--- config.mk ---
export PLATFORM = asap7
export DESIGN_NAME = vga_sync_decoder
export DESIGN_NICKNAME = d
export VERILOG_FILES = /design/src/rtl/vga_sync_decoder.sv
export SDC_FILE = /design/constraint.sdc
export NUM_CORES = 1
export LEC_CHECK = 0
export BUFFER_PORTS_ARGS = -buffer_cell BUFx3_ASAP7_75t_R
export CAP_MARGIN = 20
export CORE_ASPECT_RATIO = 2
export CORE_MARGIN = 1.5
export CORE_UTILIZATION = 45
export CORNER = WC
export CTS_BUF_LIST = BUFx16f_ASAP7_75t_R
export CTS_CLUSTER_DIAMETER = 25
export DETAILED_ROUTE_END_ITERATION = 8
export MAX_ROUTING_LAYER = M5
export PLACE_DENSITY = 0.69
export SLEW_MARGIN = 10
export SYNTH_ARGS = -nofsm -noshare
export SYNTH_HDL_FRONTEND = slang
export SYNTH_SLANG_ARGS = --single-unit
export TNS_END_PERCENT = 30
--- constraint.sdc ---
# times in ps, capacitances in fF
create_clock -name clk -period 740 [get_ports clk]
set_input_delay 74 -clock clk [delete_from_list [all_inputs] [get_ports clk]]
set_output_delay 74 -clock clk [all_outputs]
set_load 3 [all_outputs]
--- src/rtl/vga_sync_decoder.sv ---
// VGA timing decoder: recovers the raster position from free-running hsync/vsync,
// qualifies the timing over several frames before declaring lock, and then emits
// one registered pixel per active-window sample with its x/y coordinate.
module vga_sync_decoder #(
    parameter int H_SYNC      = 96,
    parameter int H_BP        = 48,
    parameter int H_ACTIVE    = 640,
    parameter int H_FP        = 16,
    parameter int V_SYNC      = 2,
    parameter int V_BP        = 33,
    parameter int V_ACTIVE    = 480,
    parameter int V_FP        = 10,
    parameter int LOCK_FRAMES = 2
) (
    input  logic        clk,
    input  logic        rst_n,
    input  logic        pix_en,
    input  logic        h_sync_in,
    input  logic        v_sync_in,
    input  logic [3:0]  red_in,
    input  logic [3:0]  green_in,
    input  logic [3:0]  blue_in,
    input  logic        err_clr,
    output logic        pixel_valid,
    output logic [11:0] pixel_data,
    output logic [9:0]  x,
    output logic [8:0]  y,
    output logic        frame_start,
    output logic        locked,
    output logic        h_err,
    output logic        v_err
);

    localparam int H_TOTAL = H_SYNC + H_BP + H_ACTIVE + H_FP;
    localparam int V_TOTAL = V_SYNC + V_BP + V_ACTIVE + V_FP;

    localparam logic [9:0] H_LAST   = 10'(H_TOTAL - 1);
    localparam logic [9:0] V_LAST   = 10'(V_TOTAL - 1);
    localparam logic [9:0] H_PULSE  = 10'(H_SYNC);
    localparam logic [9:0] V_PULSE  = 10'(V_SYNC);
    localparam logic [9:0] H_ACT_LO = 10'(H_SYNC + H_BP);
    localparam logic [9:0] H_ACT_HI = 10'(H_SYNC + H_BP + H_ACTIVE - 1);
    localparam logic [9:0] V_ACT_LO = 10'(V_SYNC + V_BP);
    localparam logic [9:0] V_ACT_HI = 10'(V_SYNC + V_BP + V_ACTIVE - 1);

    localparam int              CNT_W     = $clog2(LOCK_FRAMES + 1);
    localparam logic [CNT_W-1:0] LOCK_LAST = CNT_W'(LOCK_FRAMES - 1);

    typedef enum logic [1:0] {
        ST_SEARCH  = 2'd0,
        ST_ACQUIRE = 2'd1,
        ST_LOCKED  = 2'd2
    } state_t;

    state_t           state_q, state_d;
    logic [CNT_W-1:0] good_cnt_q, good_cnt_d;
    logic [9:0]       hc_q, hc_d;
    logic [9:0]       vc_q, vc_d;
    logic             hs_prev_q, hs_prev_d;
    logic             vs_line_q, vs_line_d;
    logic             h_err_q, h_err_d;
    logic             v_err_q, v_err_d;
    logic             pixel_valid_q, pixel_valid_d;
    logic [11:0]      pixel_data_q, pixel_data_d;
    logic [9:0]       x_q, x_d;
    logic [8:0]       y_q, y_d;
    logic             frame_start_q, frame_start_d;

    logic h_fall, h_rise, v_fall, v_rise;
    logic h_evt, v_evt, err_evt, active;

    function automatic logic [9:0] sat_inc(input logic [9:0] val);
        return (val == 10'h3FF) ? val : val + 10'd1;
    endfunction

    // Edge detection and raster counters; everything advances only on pixel strobes.
    always_comb begin
        hc_d      = hc_q;
        vc_d      = vc_q;
        hs_prev_d = hs_prev_q;
        vs_line_d = vs_line_q;
        h_fall    = 1'b0;
        h_rise    = 1'b0;
        v_fall    = 1'b0;
        v_rise    = 1'b0;
        if (pix_en) begin
            h_fall    = !h_sync_in && hs_prev_q;
            h_rise    = h_sync_in && !hs_prev_q;
            hs_prev_d = h_sync_in;
            hc_d      = h_fall ? 10'd0 : sat_inc(hc_q);
            // vsync is only looked at once per line, on the hsync falling edge
            if (h_fall) begin
                v_fall    = !v_sync_in && vs_line_q;
                v_rise    = v_sync_in && !vs_line_q;
                vs_line_d = v_sync_in;
                vc_d      = v_fall ? 10'd0 : sat_inc(vc_q);
            end
        end
    end

    // Timing checks (disabled while searching) and sticky error flags.
    always_comb begin
        h_evt = 1'b0;
        v_evt = 1'b0;
        if (state_q != ST_SEARCH) begin
            h_evt = (h_fall && (hc_q != H_LAST))
                  || (h_rise && (hc_d != H_PULSE))
                  || (pix_en && !h_fall && (hc_q == H_LAST));
            v_evt = (v_fall && (vc_q != V_LAST))
                  || (v_rise && (vc_d != V_PULSE))
                  || (h_fall && !v_fall && (vc_q == V_LAST));
        end
        err_evt = h_evt || v_evt;
        // a new error wins over a simultaneous clear
        h_err_d = (h_err_q && !err_clr) || h_evt;
        v_err_d = (v_err_q && !err_clr) || v_evt;
    end

    // Lock FSM next state: count clean frames between vsync falls, drop on any error.
    always_comb begin
        state_d    = state_q;
        good_cnt_d = good_cnt_q;
        case (state_q)
            ST_SEARCH: begin
                if (v_fall) begin
                    state_d    = ST_ACQUIRE;
                    good_cnt_d = '0;
                end
            end
            ST_ACQUIRE: begin
                if (err_evt) begin
                    state_d = ST_SEARCH;
                end else if (v_fall) begin
                    good_cnt_d = good_cnt_q + CNT_W'(1);
                    if (good_cnt_q == LOCK_LAST) begin
                        state_d = ST_LOCKED;
                    end
                end
            end
            ST_LOCKED: begin
                if (err_evt) begin
                    state_d = ST_SEARCH;
                end
            end
            default: begin
                state_d = ST_SEARCH;
            end
        endcase
    end

    // Pixel capture: a locked, error-free sample inside the active window is forwarded.
    always_comb begin
        pixel_valid_d = 1'b0;
        frame_start_d = 1'b0;
        pixel_data_d  = pixel_data_q;
        x_d           = x_q;
        y_d           = y_q;
        active = (hc_d >= H_ACT_LO) && (hc_d <= H_ACT_HI)
              && (vc_d >= V_ACT_LO) && (vc_d <= V_ACT_HI);
        if (pix_en && (state_q == ST_LOCKED) && !err_evt && active) begin
            pixel_valid_d = 1'b1;
            pixel_data_d  = {red_in, green_in, blue_in};
            x_d           = hc_d - H_ACT_LO;
            y_d           = 9'(vc_d - V_ACT_LO);
            frame_start_d = (hc_d == H_ACT_LO) && (vc_d == V_ACT_LO);
        end
    end

    // State register with asynchronous reset to the search state.
    always_ff @(posedge clk or negedge rst_n) begin
        if (!rst_n) begin
            state_q       <= ST_SEARCH;
            good_cnt_q    <= '0;
            hc_q          <= 10'h3FF;
            vc_q          <= 10'h3FF;
            hs_prev_q     <= 1'b1;
            vs_line_q     <= 1'b1;
            h_err_q       <= 1'b0;
            v_err_q       <= 1'b0;
            pixel_valid_q <= 1'b0;
            pixel_data_q  <= '0;
            x_q           <= '0;
            y_q           <= '0;
            frame_start_q <= 1'b0;
        end else begin
            state_q       <= state_d;
            good_cnt_q    <= good_cnt_d;
            hc_q          <= hc_d;
            vc_q          <= vc_d;
            hs_prev_q     <= hs_prev_d;
            vs_line_q     <= vs_line_d;
            h_err_q       <= h_err_d;
            v_err_q       <= v_err_d;
            pixel_valid_q <= pixel_valid_d;
            pixel_data_q  <= pixel_data_d;
            x_q           <= x_d;
            y_q           <= y_d;
            frame_start_q <= frame_start_d;
        end
    end

    assign pixel_valid = pixel_valid_q;
    assign pixel_data  = pixel_data_q;
    assign x           = x_q;
    assign y           = y_q;
    assign frame_start = frame_start_q;
    assign locked      = (state_q == ST_LOCKED);
    assign h_err       = h_err_q;
    assign v_err       = v_err_q;

endmodule
# Word level (Yosys, flattened, before mapping)

Index checks and enable logic that the tools add are counted.
Widths: inputs -> output; s select.

Bits in registers: 61
Bits in latches: 0
Memories kept: 0
ROM bits: 0
RAM bits: 0
Word-level logic and storage cells: 110

Add/sub/neg operators: 5
Mux-type cells: 27
Divide/modulo/power cells: 0
Equality and inequality tests: 19
Multipliers: 0
Order comparisons: 4
Shift operators: 0
Reductions and logical operators: 42
Bitwise logic cells: 0

Operators with widths:

| operator              | count |
|---|---|
| $mux 10               | 7 |
| $eq 10x10->1 const B  | 4 |
| $logic_and 1x1->1     | 21 |
| $add 10x1->10 const B | 2 |
| $le 10x10->1 const B  | 2 |
| $ne 10x10->1 const B  | 2 |
| $mux 2                | 8 |
| $eq 10x6->1 const B   | 1 |
| $eq 10x8->1 const B   | 1 |
| $ge 10x6->1 const B   | 1 |
| $ge 10x8->1 const B   | 1 |
| $mux 1                | 10 |
| $ne 10x2->1 const B   | 1 |
| $ne 10x7->1 const B   | 1 |
| $sub 10x8->10 const B | 1 |
| $sub 9x6->9 const B   | 1 |
| $logic_not 1->1       | 8 |
| $reduce_and 4->1      | 2 |
| $logic_or 1x1->1      | 7 |
| $ne 2x2->1 const B    | 3 |
| $ne 3x3->1 const B    | 2 |
| $pmux 2 s3            | 1 |
| $eq 2x1->1 const B    | 2 |
| $pmux 2 s2            | 1 |
| other kinds (6)       | 7 |

# Longest topological paths before layout

Gate-level depths: netlist of run 1.

Depth in word-level cells: 15
Gate-level depth with buffers: 14

# Worst setup path before layout of run 1

Ideal clock, no wire load.

Path type: register to register
Start point: register vc_q[0]
End point: register pixel_data_q[0], in the netlist pixel_data[0]
Arrival: 692.7 ps
Period minus slack after synthesis: 727.0 ps
Required time: 705.7 ps
Cell stages (with the launch flop): 15
Setup slack: 13.0 ps
Cell sequence: DFFASRHQNx1 -> BUFx6f -> OR5x1 -> BUFx6f -> OR5x2 -> AND3x1 -> INVx2 -> AO221x2 -> OAI21x1 -> AND3x1 -> OR5x1 -> BUFx6f -> NOR2x2 -> BUFx6f -> OA21x2

Longest elaborated chain between the ends: 14

RTL lines:

| item                                                 | line | RTL |
|---|---|---|
| start, declared                                      | 58   | `logic [9:0] vc_q, vc_d;` |
| start signal, assigned                               | 189  | `vc_q <= vc_d;` |
| $add 10x1->10 / $eq 10x10->1 (equally long branches) | 73   | `return (val == 10'h3FF) ? val : val + 10'd1;` |
| $mux 10                                              | 73   |  |
| $mux 10                                              | 96   | `vc_d = v_fall ? 10'd0 : sat_inc(vc_q);` |
| $mux 10                                              | 92   | `if (h_fall) begin` |
| $mux 10 *                                            | 86   | `if (pix_en) begin` |
| via vc_d[0]                                          | 58   |  |
| $ne 10x2->1                                          | 110  | `\|\| (v_rise && (vc_d != V_PULSE))` |
| $logic_and 1x1->1                                    | 110  |  |
| $logic_or 1x1->1                                     | 110  |  |
| $logic_or 1x1->1                                     | 111  | `\|\| (h_fall && !v_fall && (vc_q == V_LAST));` |
| $mux 1                                               | 105  | `if (state_q != ST_SEARCH) begin` |
| $logic_or 1x1->1                                     | 113  | `err_evt = h_evt \|\| v_evt;` |
| $logic_not 1->1                                      | 160  | `if (pix_en && (state_q == ST_LOCKED) && !err_evt && active) begin` |
| $logic_and 1x1->1                                    | 160  |  |
| $logic_and 1x1->1 *                                  | 160  |  |
| end signal, assigned                                 | 195  | `pixel_data_q <= pixel_data_d;` |
| end, declared                                        | 64   | `logic [11:0] pixel_data_q, pixel_data_d;` |

The timed path passes the listed nets; every way through them passes the cells marked *.
A chain may end at the register's enable or synchronous reset.

# Worst setup path in the final report of run 1

Start point: register vc_q[0]
End point: register y_q[7], in the netlist y[7]

Longest elaborated chain between the ends: 14

RTL lines:

| item                                                 | line | RTL |
|---|---|---|
| $add 10x1->10 / $eq 10x10->1 (equally long branches) | 73   |  |
| $mux 10 *                                            | 73   |  |
| $mux 10 *                                            | 96   |  |
| $mux 10 *                                            | 92   |  |
| $mux 10 *                                            | 86   |  |
| via vc_d[4]                                          | 58   |  |
| $ne 10x2->1                                          | 110  |  |
| $logic_and 1x1->1                                    | 110  |  |
| $logic_or 1x1->1                                     | 110  |  |
| $logic_or 1x1->1                                     | 111  |  |
| $mux 1                                               | 105  |  |
| $logic_or 1x1->1                                     | 113  |  |
| $logic_not 1->1                                      | 160  |  |
| $logic_and 1x1->1 (2 in a row)                       | 160  |  |
| end signal, assigned                                 | 197  | `y_q <= y_d;` |
| end, declared                                        | 66   | `logic [8:0] y_q, y_d;` |

Marks and branches as above.

==> results of run 1 <==
==> logic make-up (layout without fill, tap and decap cells) <==
family | Yosys count | count (layout)
compound gates | 99 | 99
xor+xnor | 15 | 15
buf+inv | 88 | 170
flops | 61 | 61
other cells | 1 | 61
simple gates | 131 | 131
==> cell usage in the layout (no fill, tap or decap), types with 2 or more instances in the layout <==
master / instances
INVx6: 2
OAI22x1: 2
OR3x1: 42
AO221x2: 3
XOR2x2: 2
OR4x2: 4
OR4x1: 7
OA21x2: 39
AO22x1: 2
OR5x1: 6
BUFx2: 28
OR5x2: 2
OAI21x1: 16
NAND3x1: 3
BUFx3: 58
AOI211x1: 5
XNOR2x2: 13
AND4x1: 4
OA31x2: 3
INVx1: 61
INVx2: 3
AO21x1: 15
BUFx16f: 9
INVx4: 3
OR2x4: 2
TIEHIx1: 61
NAND2x1: 9
OR2x2: 5
BUFx6f: 3
AOI21x1: 4
OA211x2: 2
AND3x1: 10
AND5x1: 5
NOR2x1: 15
AO211x2: 2
DFFASRHQNx1: 61
AND2x2: 14
==> path summary, 6_finish.rpt <==
path / cells past startpoint / from / end / slack, ps
worst max-delay path: 12 / vc_q[0] / y[7] / 14
worst min-delay path: 1 / rst_n / pixel_data[0] / 36
worst max register to register: 12 / vc_q[0] / y[7] / 14
worst min register to register: 1 / y[5] / y[5] / 83
max in group asynchronous: 2 / rst_n / vc_q[2] / 504
min in group clk: 2 / v_sync_in / vs_line_q / 45
==> cell type report <==
cell class                      count  share of cell area
Sequential cell                    61               0.330
Tap cell                          116              0.0482
Timing Repair Buffer               91               0.112
Tie cell                           61              0.0380
Clock buffer                        9              0.0411
Inverter                           63              0.0397
Clock inverter                      7             0.00894
Multi-Input combinational cell    245               0.382
==> worst max-delay path: stages, from the launching register on <==
cell	delay, ps
DFFASRHQNx1	89
BUFx2	52
OR4x2	73
XNOR2x2	46
AND3x1	41
AOI211x1	24
BUFx2	52
OR2x4	54
OA21x2	37
OR5x1	100
BUFx6f	48
OR4x2	67
OA21x2	30
==> per-layer routing <==
layer	part of all wire	wire, um	up-vias	global-route usage
M6	0	0	0	-
M3	0.55	661	204	0.158
M7	0	0	-	-
M1	-	-	1569	-
M5	0.039	47	0	0.0279
M4	0.061	73	38	0.0171
M2	0.34	409	2265	0.141
==> through the flow <==
stage          setup WS [ps]  cell area, um2  cells   util
6_report                13.5            70.2    653  0.568
5_1_grt                0.286            70.2    653  0.568
4_1_cts                 5.70            69.9    653  0.566
3_5_place_dp            10.8            66.4    637  0.538
3_3_place_gp            22.5            66.4    637  0.538
2_1_floorplan           13.0            58.9    455      -
==> power by group through the flow <==
stage / sequential [mW] / clock [mW] / combinational (mW)
2_1_floorplan: 0.0733 / 0 / 0.0625
3_3_place_gp: 0.0701 / 0 / 0.0820
3_5_place_dp: 0.0702 / 0 / 0.0828
4_1_cts: 0.0695 / 0.110 / 0.0831
5_1_grt: 0.0701 / 0.112 / 0.0876
6_report: 0.0696 / 0.109 / 0.0838
==> sequential cells by signal (all words and copies together), names as in the netlist, 2 cells and up <==
signal / count
state_q: 2
x: 10
hc_q: 10
good_cnt_q: 2
vc_q: 10
y: 9
pixel_data: 12
==> run_results.csv, run 1 <==
group,metric,value,unit
layout,multi_input_area,26.8,um2
setup_path,crit_fanout,14,
synth,synth_cell_type_count,46,
synth,ys_warn_count,1,
pwr,p_switching,0.0882,mW
setup_path,critPathKind,"reg -> reg",
synth,synth_ff_type,"DFFASRHQNx1",
pwr,switching_share,0.336,
sta,rsz0062_at_grt,"no",
layout,area_growth,24.6,%
drt,dr.first_iter.drc_count,86,
grt,grt_start_max_net_pins,39,
synth,synthSimpleGateAreaFrac,0.222,
pwr,comb_power_share,0.319,
layout,nets,550,
layout,regArea,23.1,um2
synth,postSynthCellCount,395,
clock_tree,htreeDepth,3,
floorplanning,die_area,205,um2
sta,period_share,0.982,
synth,synthTopCellsByCount,"DFFASRHQNx1 (61), INVx1 (61), OR3x1 (42), OA21x2 (39), OAI21x1 (16)",
floorplanning,die_h,18.8,um
synth,synth-xor-area-share,0.0427,
synth,synth_area,56.3,um2
grt,grt_pass1_vias,3939,
sta,slew_headroom,0.368,
synth,async_reset_ff_frac,1.00,
setup_path,startpoint_type,"flop",
pwr,ir_worst_vdd,1.47,mV
sta,tns,0,ps
synth,synth_comb_area_leader,"simple AND/OR/NAND/NOR gates",
run,max_cap_viol_count,0,
pwr,power_density,3740,nW/um2
floorplanning,die_w,10.9,um
sta,min_period,726,ps
layout,nFillCells,651,
clock_tree,cts_resized,0,
placed_design,dp_hpwl,933,um
synth,yosys-top-cells-area,"DFFASRHQNx1 (41%), OA21x2 (7.1%), OR3x1 (6.5%), INVx1 (4.7%), XNOR2x2 (3.7%)",
sta,tightest_slew,202,ps
clock_tree,tritoncts,"done",
synth,yosysTopAreaCell,"DFFASRHQNx1",
floorplanning,start_util,0.456,
sta,fmax,1380,MHz
synth,synth_compound_area_frac,0.211,
status,status,"complete, no violations",
sta,final_max_slew_viol_count,0,
drt,first_pass_iters,4,
clock_tree,postCtsHoldBufs,0,
synth,ys_seq_elements,61,
grt,gr-total-overflow,0,
sta,fin_hold_ws,36.4,ps
pwr,seqPwrFrac,0.265,
clock_tree,cts_setup_buffers,0,
grt,grt_use_total,0.0928,
clock_tree,cts_buffers,9,
setup_path,critical_path_required,794,ps
floorplanning,fp-row-count,58,
pwr,p_leak,810,nW
clock_tree,clockBufferDepth,2,
drt,viasPerCell,6.24,
drt,ant_nets,0,
floorplanning,core-area,123,um2
clock_tree,path_clk_slew,16,ps
pwr,p_total,0.263,mW
drt,wl_per_cell,1.83,um
clock_tree,root_buffer,"BUFx16f",
pwr,p_int,0.174,mW
synth,synth.avg_cell_area,0.143,um2
placed_design,place.gp.congestion,0.600,
synth,synthAdderAreaFrac,0,
synth,synth.top_cell.area_share,0.411,
sta,setup_viol,0,
placed_design,port_buffers,53,
drt,vias,4076,
setup_path,worst_setup_path_end_kind,"flop",
sta,hold_violations,0,
layout,antennaDiodeCount,0,
min_path,hold_class,"in -> async",
layout,drive_above_1_share,0.382,
setup_path,worst_ep_arrival_time,781,ps
pwr,p_clk_frac,0.416,
floorplanning,io_pins,54,
drt,drcViolationCount,0,
clock_tree,cts_sinks,61,
sta,clock_skew,5.26,ps
clock_tree,clock_latency,66,ps
grt,grt_pass1_wl,1910,um
drt,routed_wirelength,1190,um
synth,yosysSeqAreaShare,0.411,
No activity file was read; power rests on OpenSTA's default activity.
==> run 2: changes to the inputs <==
--- a/config.mk
+++ b/config.mk
@@ -9,5 +9,5 @@
 export CAP_MARGIN = 20
 export CORE_ASPECT_RATIO = 2
-export CORE_MARGIN = 1.5
+export CORE_MARGIN = 1
 export CORE_UTILIZATION = 45
 export CORNER = WC
@@ -15,4 +15,5 @@
 export CTS_CLUSTER_DIAMETER = 25
 export DETAILED_ROUTE_END_ITERATION = 8
+export HOLD_SLACK_MARGIN = 15.0
 export MAX_ROUTING_LAYER = M5
 export PLACE_DENSITY = 0.69
==> constraint.sdc (replaced) <==
# times in ps, capacitances in fF
create_clock -name clk -period 740 [get_ports clk]
set_input_delay 222 -clock clk [delete_from_list [all_inputs] [get_ports clk]]
set_output_delay 222 -clock clk [all_outputs]
set_load 3 [all_outputs]
==> run 2 against run 1 <==
Register-to-register slack improved by 7 ps. Combinational power grew 13%. Sequential power about the same. Critical path type is now in -> reg. Sequential cell count unchanged. Die area down 14%. Via count increased by 5.6%. Clock-buffer cell count stayed put. Sequential share of layout area shrank 2.0 points.
==> run_results.csv, run 2 (synthesis results as in run 1) <==
group,metric,value,unit
setup_path,worst_setup_path_end_kind,"flop",
layout,final_common_cell,"BUFx2",
sta,slew_headroom,0.284,
drt,routed_wirelength,1180,um
layout,largest_register_ffs,12,
sta,rsz0062_at_grt,"yes",
clock_tree,clockBufferDepth,2,
status,status,"complete, no violations",
floorplanning,io_pins,54,
drt,drcViolationCount,0,
grt,grt_pass1_vias,4011,
layout,mostFrequentLayoutCells,"BUFx2 (75), DFFASRHQNx1 (61), TIEHIx1 (61)",
min_path,hold_class,"reg -> reg",
placed_design,place.gp.congestion,0.601,
clock_tree,path_clk_slew,14,ps
setup_path,critical_path_required,792,ps
drt,ant_nets,0,
setup_path,startpoint_type,"input pin",
floorplanning,start_util,0.459,
sta,final_max_slew_viol_count,0,
floorplanning,die_h,17.8,um
placed_design,dp_slack,-77.1,ps
floorplanning,die_w,9.91,um
sta,min_period,731,ps
grt,grt_start_max_net_pins,43,
layout,drive_above_1_share,0.447,
placed_design,dp.cells,681,
placed_design,dp_hpwl,921,um
clock_tree,cts_buffers,9,
floorplanning,die_area,177,um2
layout,stdcell_count,704,
grt,grt_use_total,0.110,
setup_path,worst_ep_arrival_time,782,ps
grt,grtUsagem2,0.181,
layout,nets,603,
layout,area_growth,32.7,%
clock_tree,root_buffer,"BUFx16f",
pwr,power_density,3550,nW/um2
drt,wl_per_cell,1.68,um
sta,fmax,1370,MHz
sta,fin_ws,9.18,ps
grt,top_usage_layer,"M2",
setup_path,crit_fanout,7,
clock_tree,cts_sinks,61,
sta,tns,0,ps
drt,dr.first_iter.drc_count,81,
layout,antennaDiodeCount,0,
sta,setup_viol,0,
layout,multi_input_area,27.3,um2
clock_tree,clock_latency,65,ps
drt,first_pass_iters,3,
placed_design,port_buffers,53,
sta,hold_violations,0,
clock_tree,tritoncts,"done",
floorplanning,fp-row-count,58,
grt,grtUsagem4,0.0203,
pwr,ir_worst_vdd,1.34,mV
run,max_cap_viol_count,0,
floorplanning,core-area,123,um2
clock_tree,htreeDepth,3,
drt,vias,4304,
layout,regArea,23.1,um2
layout,nFillCells,684,
setup_path,critPathKind,"in -> reg",
sta,period_share,0.988,
pwr,p_leak,905,nW
sta,clock_skew,4.64,ps
grt,gr-total-overflow,0,
grt,grt_pass1_wl,1910,um
grt,m3_usage,0.177,
drt,viasPerCell,6.11,
sta,tightest_slew,229,ps
[run 2: final timing paths]
kind | startpoint | endpoint | slack (ps) | depth (start not counted)
min | x[6] | x[6] | 82 | 1
min in group asynchronous | rst_n | x[7] | 194 | 1
min reg2reg | x[6] | x[6] | 82 | 1
max reg2reg | vc_q[3] | y[7] | 21 | 12
max in group asynchronous | rst_n | x[1] | 379 | 2
max | h_sync_in | y[7] | 9 | 11
[run 2: what timing repair did]
item / CTS / global route
setup buffers: 3 / 3
hold buffers: 0 / 0
endpoints found under the hold margin: 0 / 0
endpoints found under the setup margin: 19 / 16
resized for setup: 5 / 14
gates cloned: 1 / 2
pin swaps: 3 / 8
[run 2: stage by stage]
stage | cell area (um2) | hold slack (ps) | utilization | power, mW
after floorplan | 59.3 | 79.0 | - | 0.137
after global placement | 70.1 | 82.7 | 0.571 | 0.161
after detailed placement | 70.1 | 82.7 | 0.571 | 0.161
after CTS | 73.8 | 82.8 | 0.602 | 0.263
after global routing | 74.7 | 84.0 | 0.609 | 0.274
final | 74.7 | 82.1 | 0.609 | 0.265
[run 2: area by class of cell]
| class | instances | area share |
|---|---|---|
| clock buffer | 9 | 0.0386 |
| clock inverter | 5 | 0.00488 |
| inverter | 63 | 0.0377 |
| multi-input combinational | 246 | 0.366 |
| sequential | 61 | 0.309 |
| tap | 116 | 0.0453 |
| tie | 61 | 0.0357 |
| timing repair buffer | 143 | 0.163 |
[run 2: report_power, final]
| group | leakage (nW) | switching [mW] | internal (mW) |
|---|---|---|---|
| registers | 127 | 0.00599 | 0.0634 |
| logic | 709 | 0.0451 | 0.0486 |
| clock network | 69.0 | 0.0343 | 0.0670 |
| total | 905 | 0.0854 | 0.179 |
[run 2: layer usage]
layer / wire, um / part of all wire
M2: 445 / 0.38
M4: 72 / 0.061
M5: 41 / 0.035
M7: 0 / 0
M3: 625 / 0.53
M6: 0 / 0
[run 2: critical path, cell delays in order]
cell	delay [ps]
BUFx12f	21
OAI21x1	32
AND3x4	61
AOI221x1	37
AO221x2	74
OR2x6	43
OA21x2	35
OR5x2	111
BUFx6f	43
OR4x2	69
OA21x2	30
==> run 3: changes to the inputs <==
BUFFER_PORTS_ARGS = -buffer_cell BUFx2_ASAP7_75t_R   (was -buffer_cell BUFx3_ASAP7_75t_R)
==> run 3 against run 2 <==
The flow now finishes with violations (negative setup slack). Clock power hardly changed. Fmax is 1.4% lower. Register-to-register slack lost 2 ps. Highest routed layer unchanged. Critical endpoint is now y[4]. Sequential power grew 1%.
==> run_results.csv, run 3 (synthesis results as in run 1) <==
group,metric,value,unit
setup_path,r2r-end,"y[4]",
sta,hold_violations,0,
setup_path,critical_path_required,769,ps
placed_design,dp_hpwl,911,um
clock_tree,cts_buffers,9,
grt,gr-total-overflow,0,
sta,fin_hold_ws,82.6,ps
min_path,hold_path.startpoint,"x[6]",
drt,routed_wirelength,1190,um
drt,ant_nets,0,
setup_path,ff2ff_setup_slack,18,ps
sta,tightest_slew,213,ps
pwr,ir_worst_vdd,1.53,mV
run,max_cap_viol_count,0,
layout,nets,601,
layout,drive_above_1_share,0.443,
layout,final_common_cell,"BUFx2",
drt,wl_per_cell,1.69,um
pwr,p_switching,0.0854,mW
min_path,hold_end,"x[6]",
floorplanning,fp-row-count,58,
pwr,seqPwrFrac,0.267,
drt,dr.first_iter.drc_count,129,
pwr,p_total,0.264,mW
drt,first_pass_iters,3,
sta,min_period,741,ps
status,violations,"negative setup slack",
drt,vias,4325,
clock_tree,clockBufferDepth,2,
sta,clock_skew,4.47,ps
sta,final_max_slew_viol_count,0,
sta,fmax,1350,MHz
setup_path,worstReg2RegStart,"vc_q[0]",
pwr,switching_share,0.323,
grt,grt_use_total,0.109,
placed_design,dp.cells,681,
floorplanning,die_w,9.91,um
pwr,p_int,0.178,mW
layout,area_growth,31.0,%
clock_tree,root_buffer,"BUFx16f",
sta,period_share,1.00,
floorplanning,die_area,177,um2
layout,largest_register_ffs,12,
clock_tree,htreeDepth,3,
clock_tree,cts_sinks,61,
placed_design,place.gp.congestion,0.597,
layout,mostFrequentLayoutCells,"BUFx2 (120), INVx1 (61), DFFASRHQNx1 (61), TIEHIx1 (61), OR3x1 (42)",
grt,grt_start_max_net_pins,40,
setup_path,worst_setup_path_end_kind,"flop",
floorplanning,die_h,17.8,um
grt,grt_pass1_wl,1900,um
floorplanning,core-area,123,um2
setup_path,r2r.worst_path.cells,13,
layout,stdcell_count,703,
pwr,comb_power_share,0.347,
pwr,power_density,3580,nW/um2
floorplanning,start_util,0.459,
clock_tree,tritoncts,"done",
clock_tree,postCtsHoldBufs,0,
setup_path,worst_ep_arrival_time,770,ps
setup_path,critPathKind,"in -> reg",
drt,viasPerCell,6.15,
min_path,hold_class,"reg -> reg",
drt,drcViolationCount,0,
setup_path,startpoint_type,"input pin",
min_path,whs_path_depth,1,
layout,antennaDiodeCount,0,
sta,slew_headroom,0.333,
placed_design,port_buffers,53,
pwr,p_clk_frac,0.386,
clock_tree,clock_latency,65,ps
sta,rsz0062_at_grt,"yes",
status,status,"finished, violations left",
sta,fin_ws,-1.05,ps
floorplanning,io_pins,54,
sta,setup_viol,4,
grt,grt_pass1_vias,4043,
pwr,p_leak,860,nW
clock_tree,path_clk_slew,14,ps
setup_path,crit_fanout,11,
layout,nFillCells,667,
-- run 3: cell types whose count changed in the layout (fill, tap and decap cells not counted), sizes merged --
cell  delta
BUF      -2
INV      +1
-- run 3: worst max-delay path by stage --
stage,start,endpoint,slack [ps],cells past startpoint
floorplan,h_sync_in,pixel_data[0],-36,12
CTS,h_sync_in,x[6],0.5,13
global placement,h_sync_in,y[7],-66,12
global route,h_sync_in,y[4],-8,13
detailed placement,h_sync_in,y[7],-69,12
finish,h_sync_in,y[4],-1,13
-- run 3: metrics by stage --
step	setup TNS, ps	utilization	area, um2	setup WS, ps
3_5_place_dp	-1811	0.568	69.6	-69.2
5_1_grt	-74.7	0.601	73.7	-8.12
6_report	-2.19	0.601	73.7	-1.05
4_1_cts	0	0.595	72.9	0.542
2_1_floorplan	-1008	-	59.3	-35.8
3_3_place_gp	-1801	0.568	69.6	-66.1
-- run 3: critical path: stages --
cell     delay (ps)
BUFx3            31
BUFx3            31
OR2x2            37
OR3x1            61
OAI22x1          46
INVx1            20
OR3x1            44
OA211x2          53
OR5x1            79
BUFx6f           37
NOR2x2           28
BUFx6f           40
OA21x2           35
-- run 3: repair_timing --
action | in CTS | in global routing
setup endpoints to repair | 3 | 31
gates cloned | 0 | 3
setup buffers | 0 | 4
pin swaps | 0 | 2
gates resized for setup | 1 | 11
-- run 3: layout make-up --
class	count	area [um2]	share of cell area
Multi-Input combinational cell	246	27.3	0.371
Sequential cell	61	23.1	0.314
Timing Repair Buffer	141	11.2	0.151
Tap cell	116	3.38	0.0459
Clock buffer	9	2.89	0.0391
Inverter	63	2.80	0.0380
Tie cell	61	2.67	0.0362
Clock inverter	6	0.394	0.00534
-- run 3: layer usage --
layer | global-route usage | up-vias | wire length (um)
M1 | - | 1671 | -
M2 | 0.173 | 2396 | 420
M3 | 0.179 | 217 | 639
M4 | 0.0217 | 41 | 83
M5 | 0.0334 | 0 | 46
M6 | - | 0 | 0
M7 | - | - | 0
-- run 3: power by group through the flow --
stage               Sequential (mW)  Combinational [mW]  Clock (mW)
floorplan                    0.0733              0.0636           0
global placement             0.0711              0.0891           0
detailed placement           0.0712              0.0892           0
CTS                          0.0704              0.0895       0.103
global route                 0.0710              0.0958       0.106
finish                       0.0705              0.0917       0.102
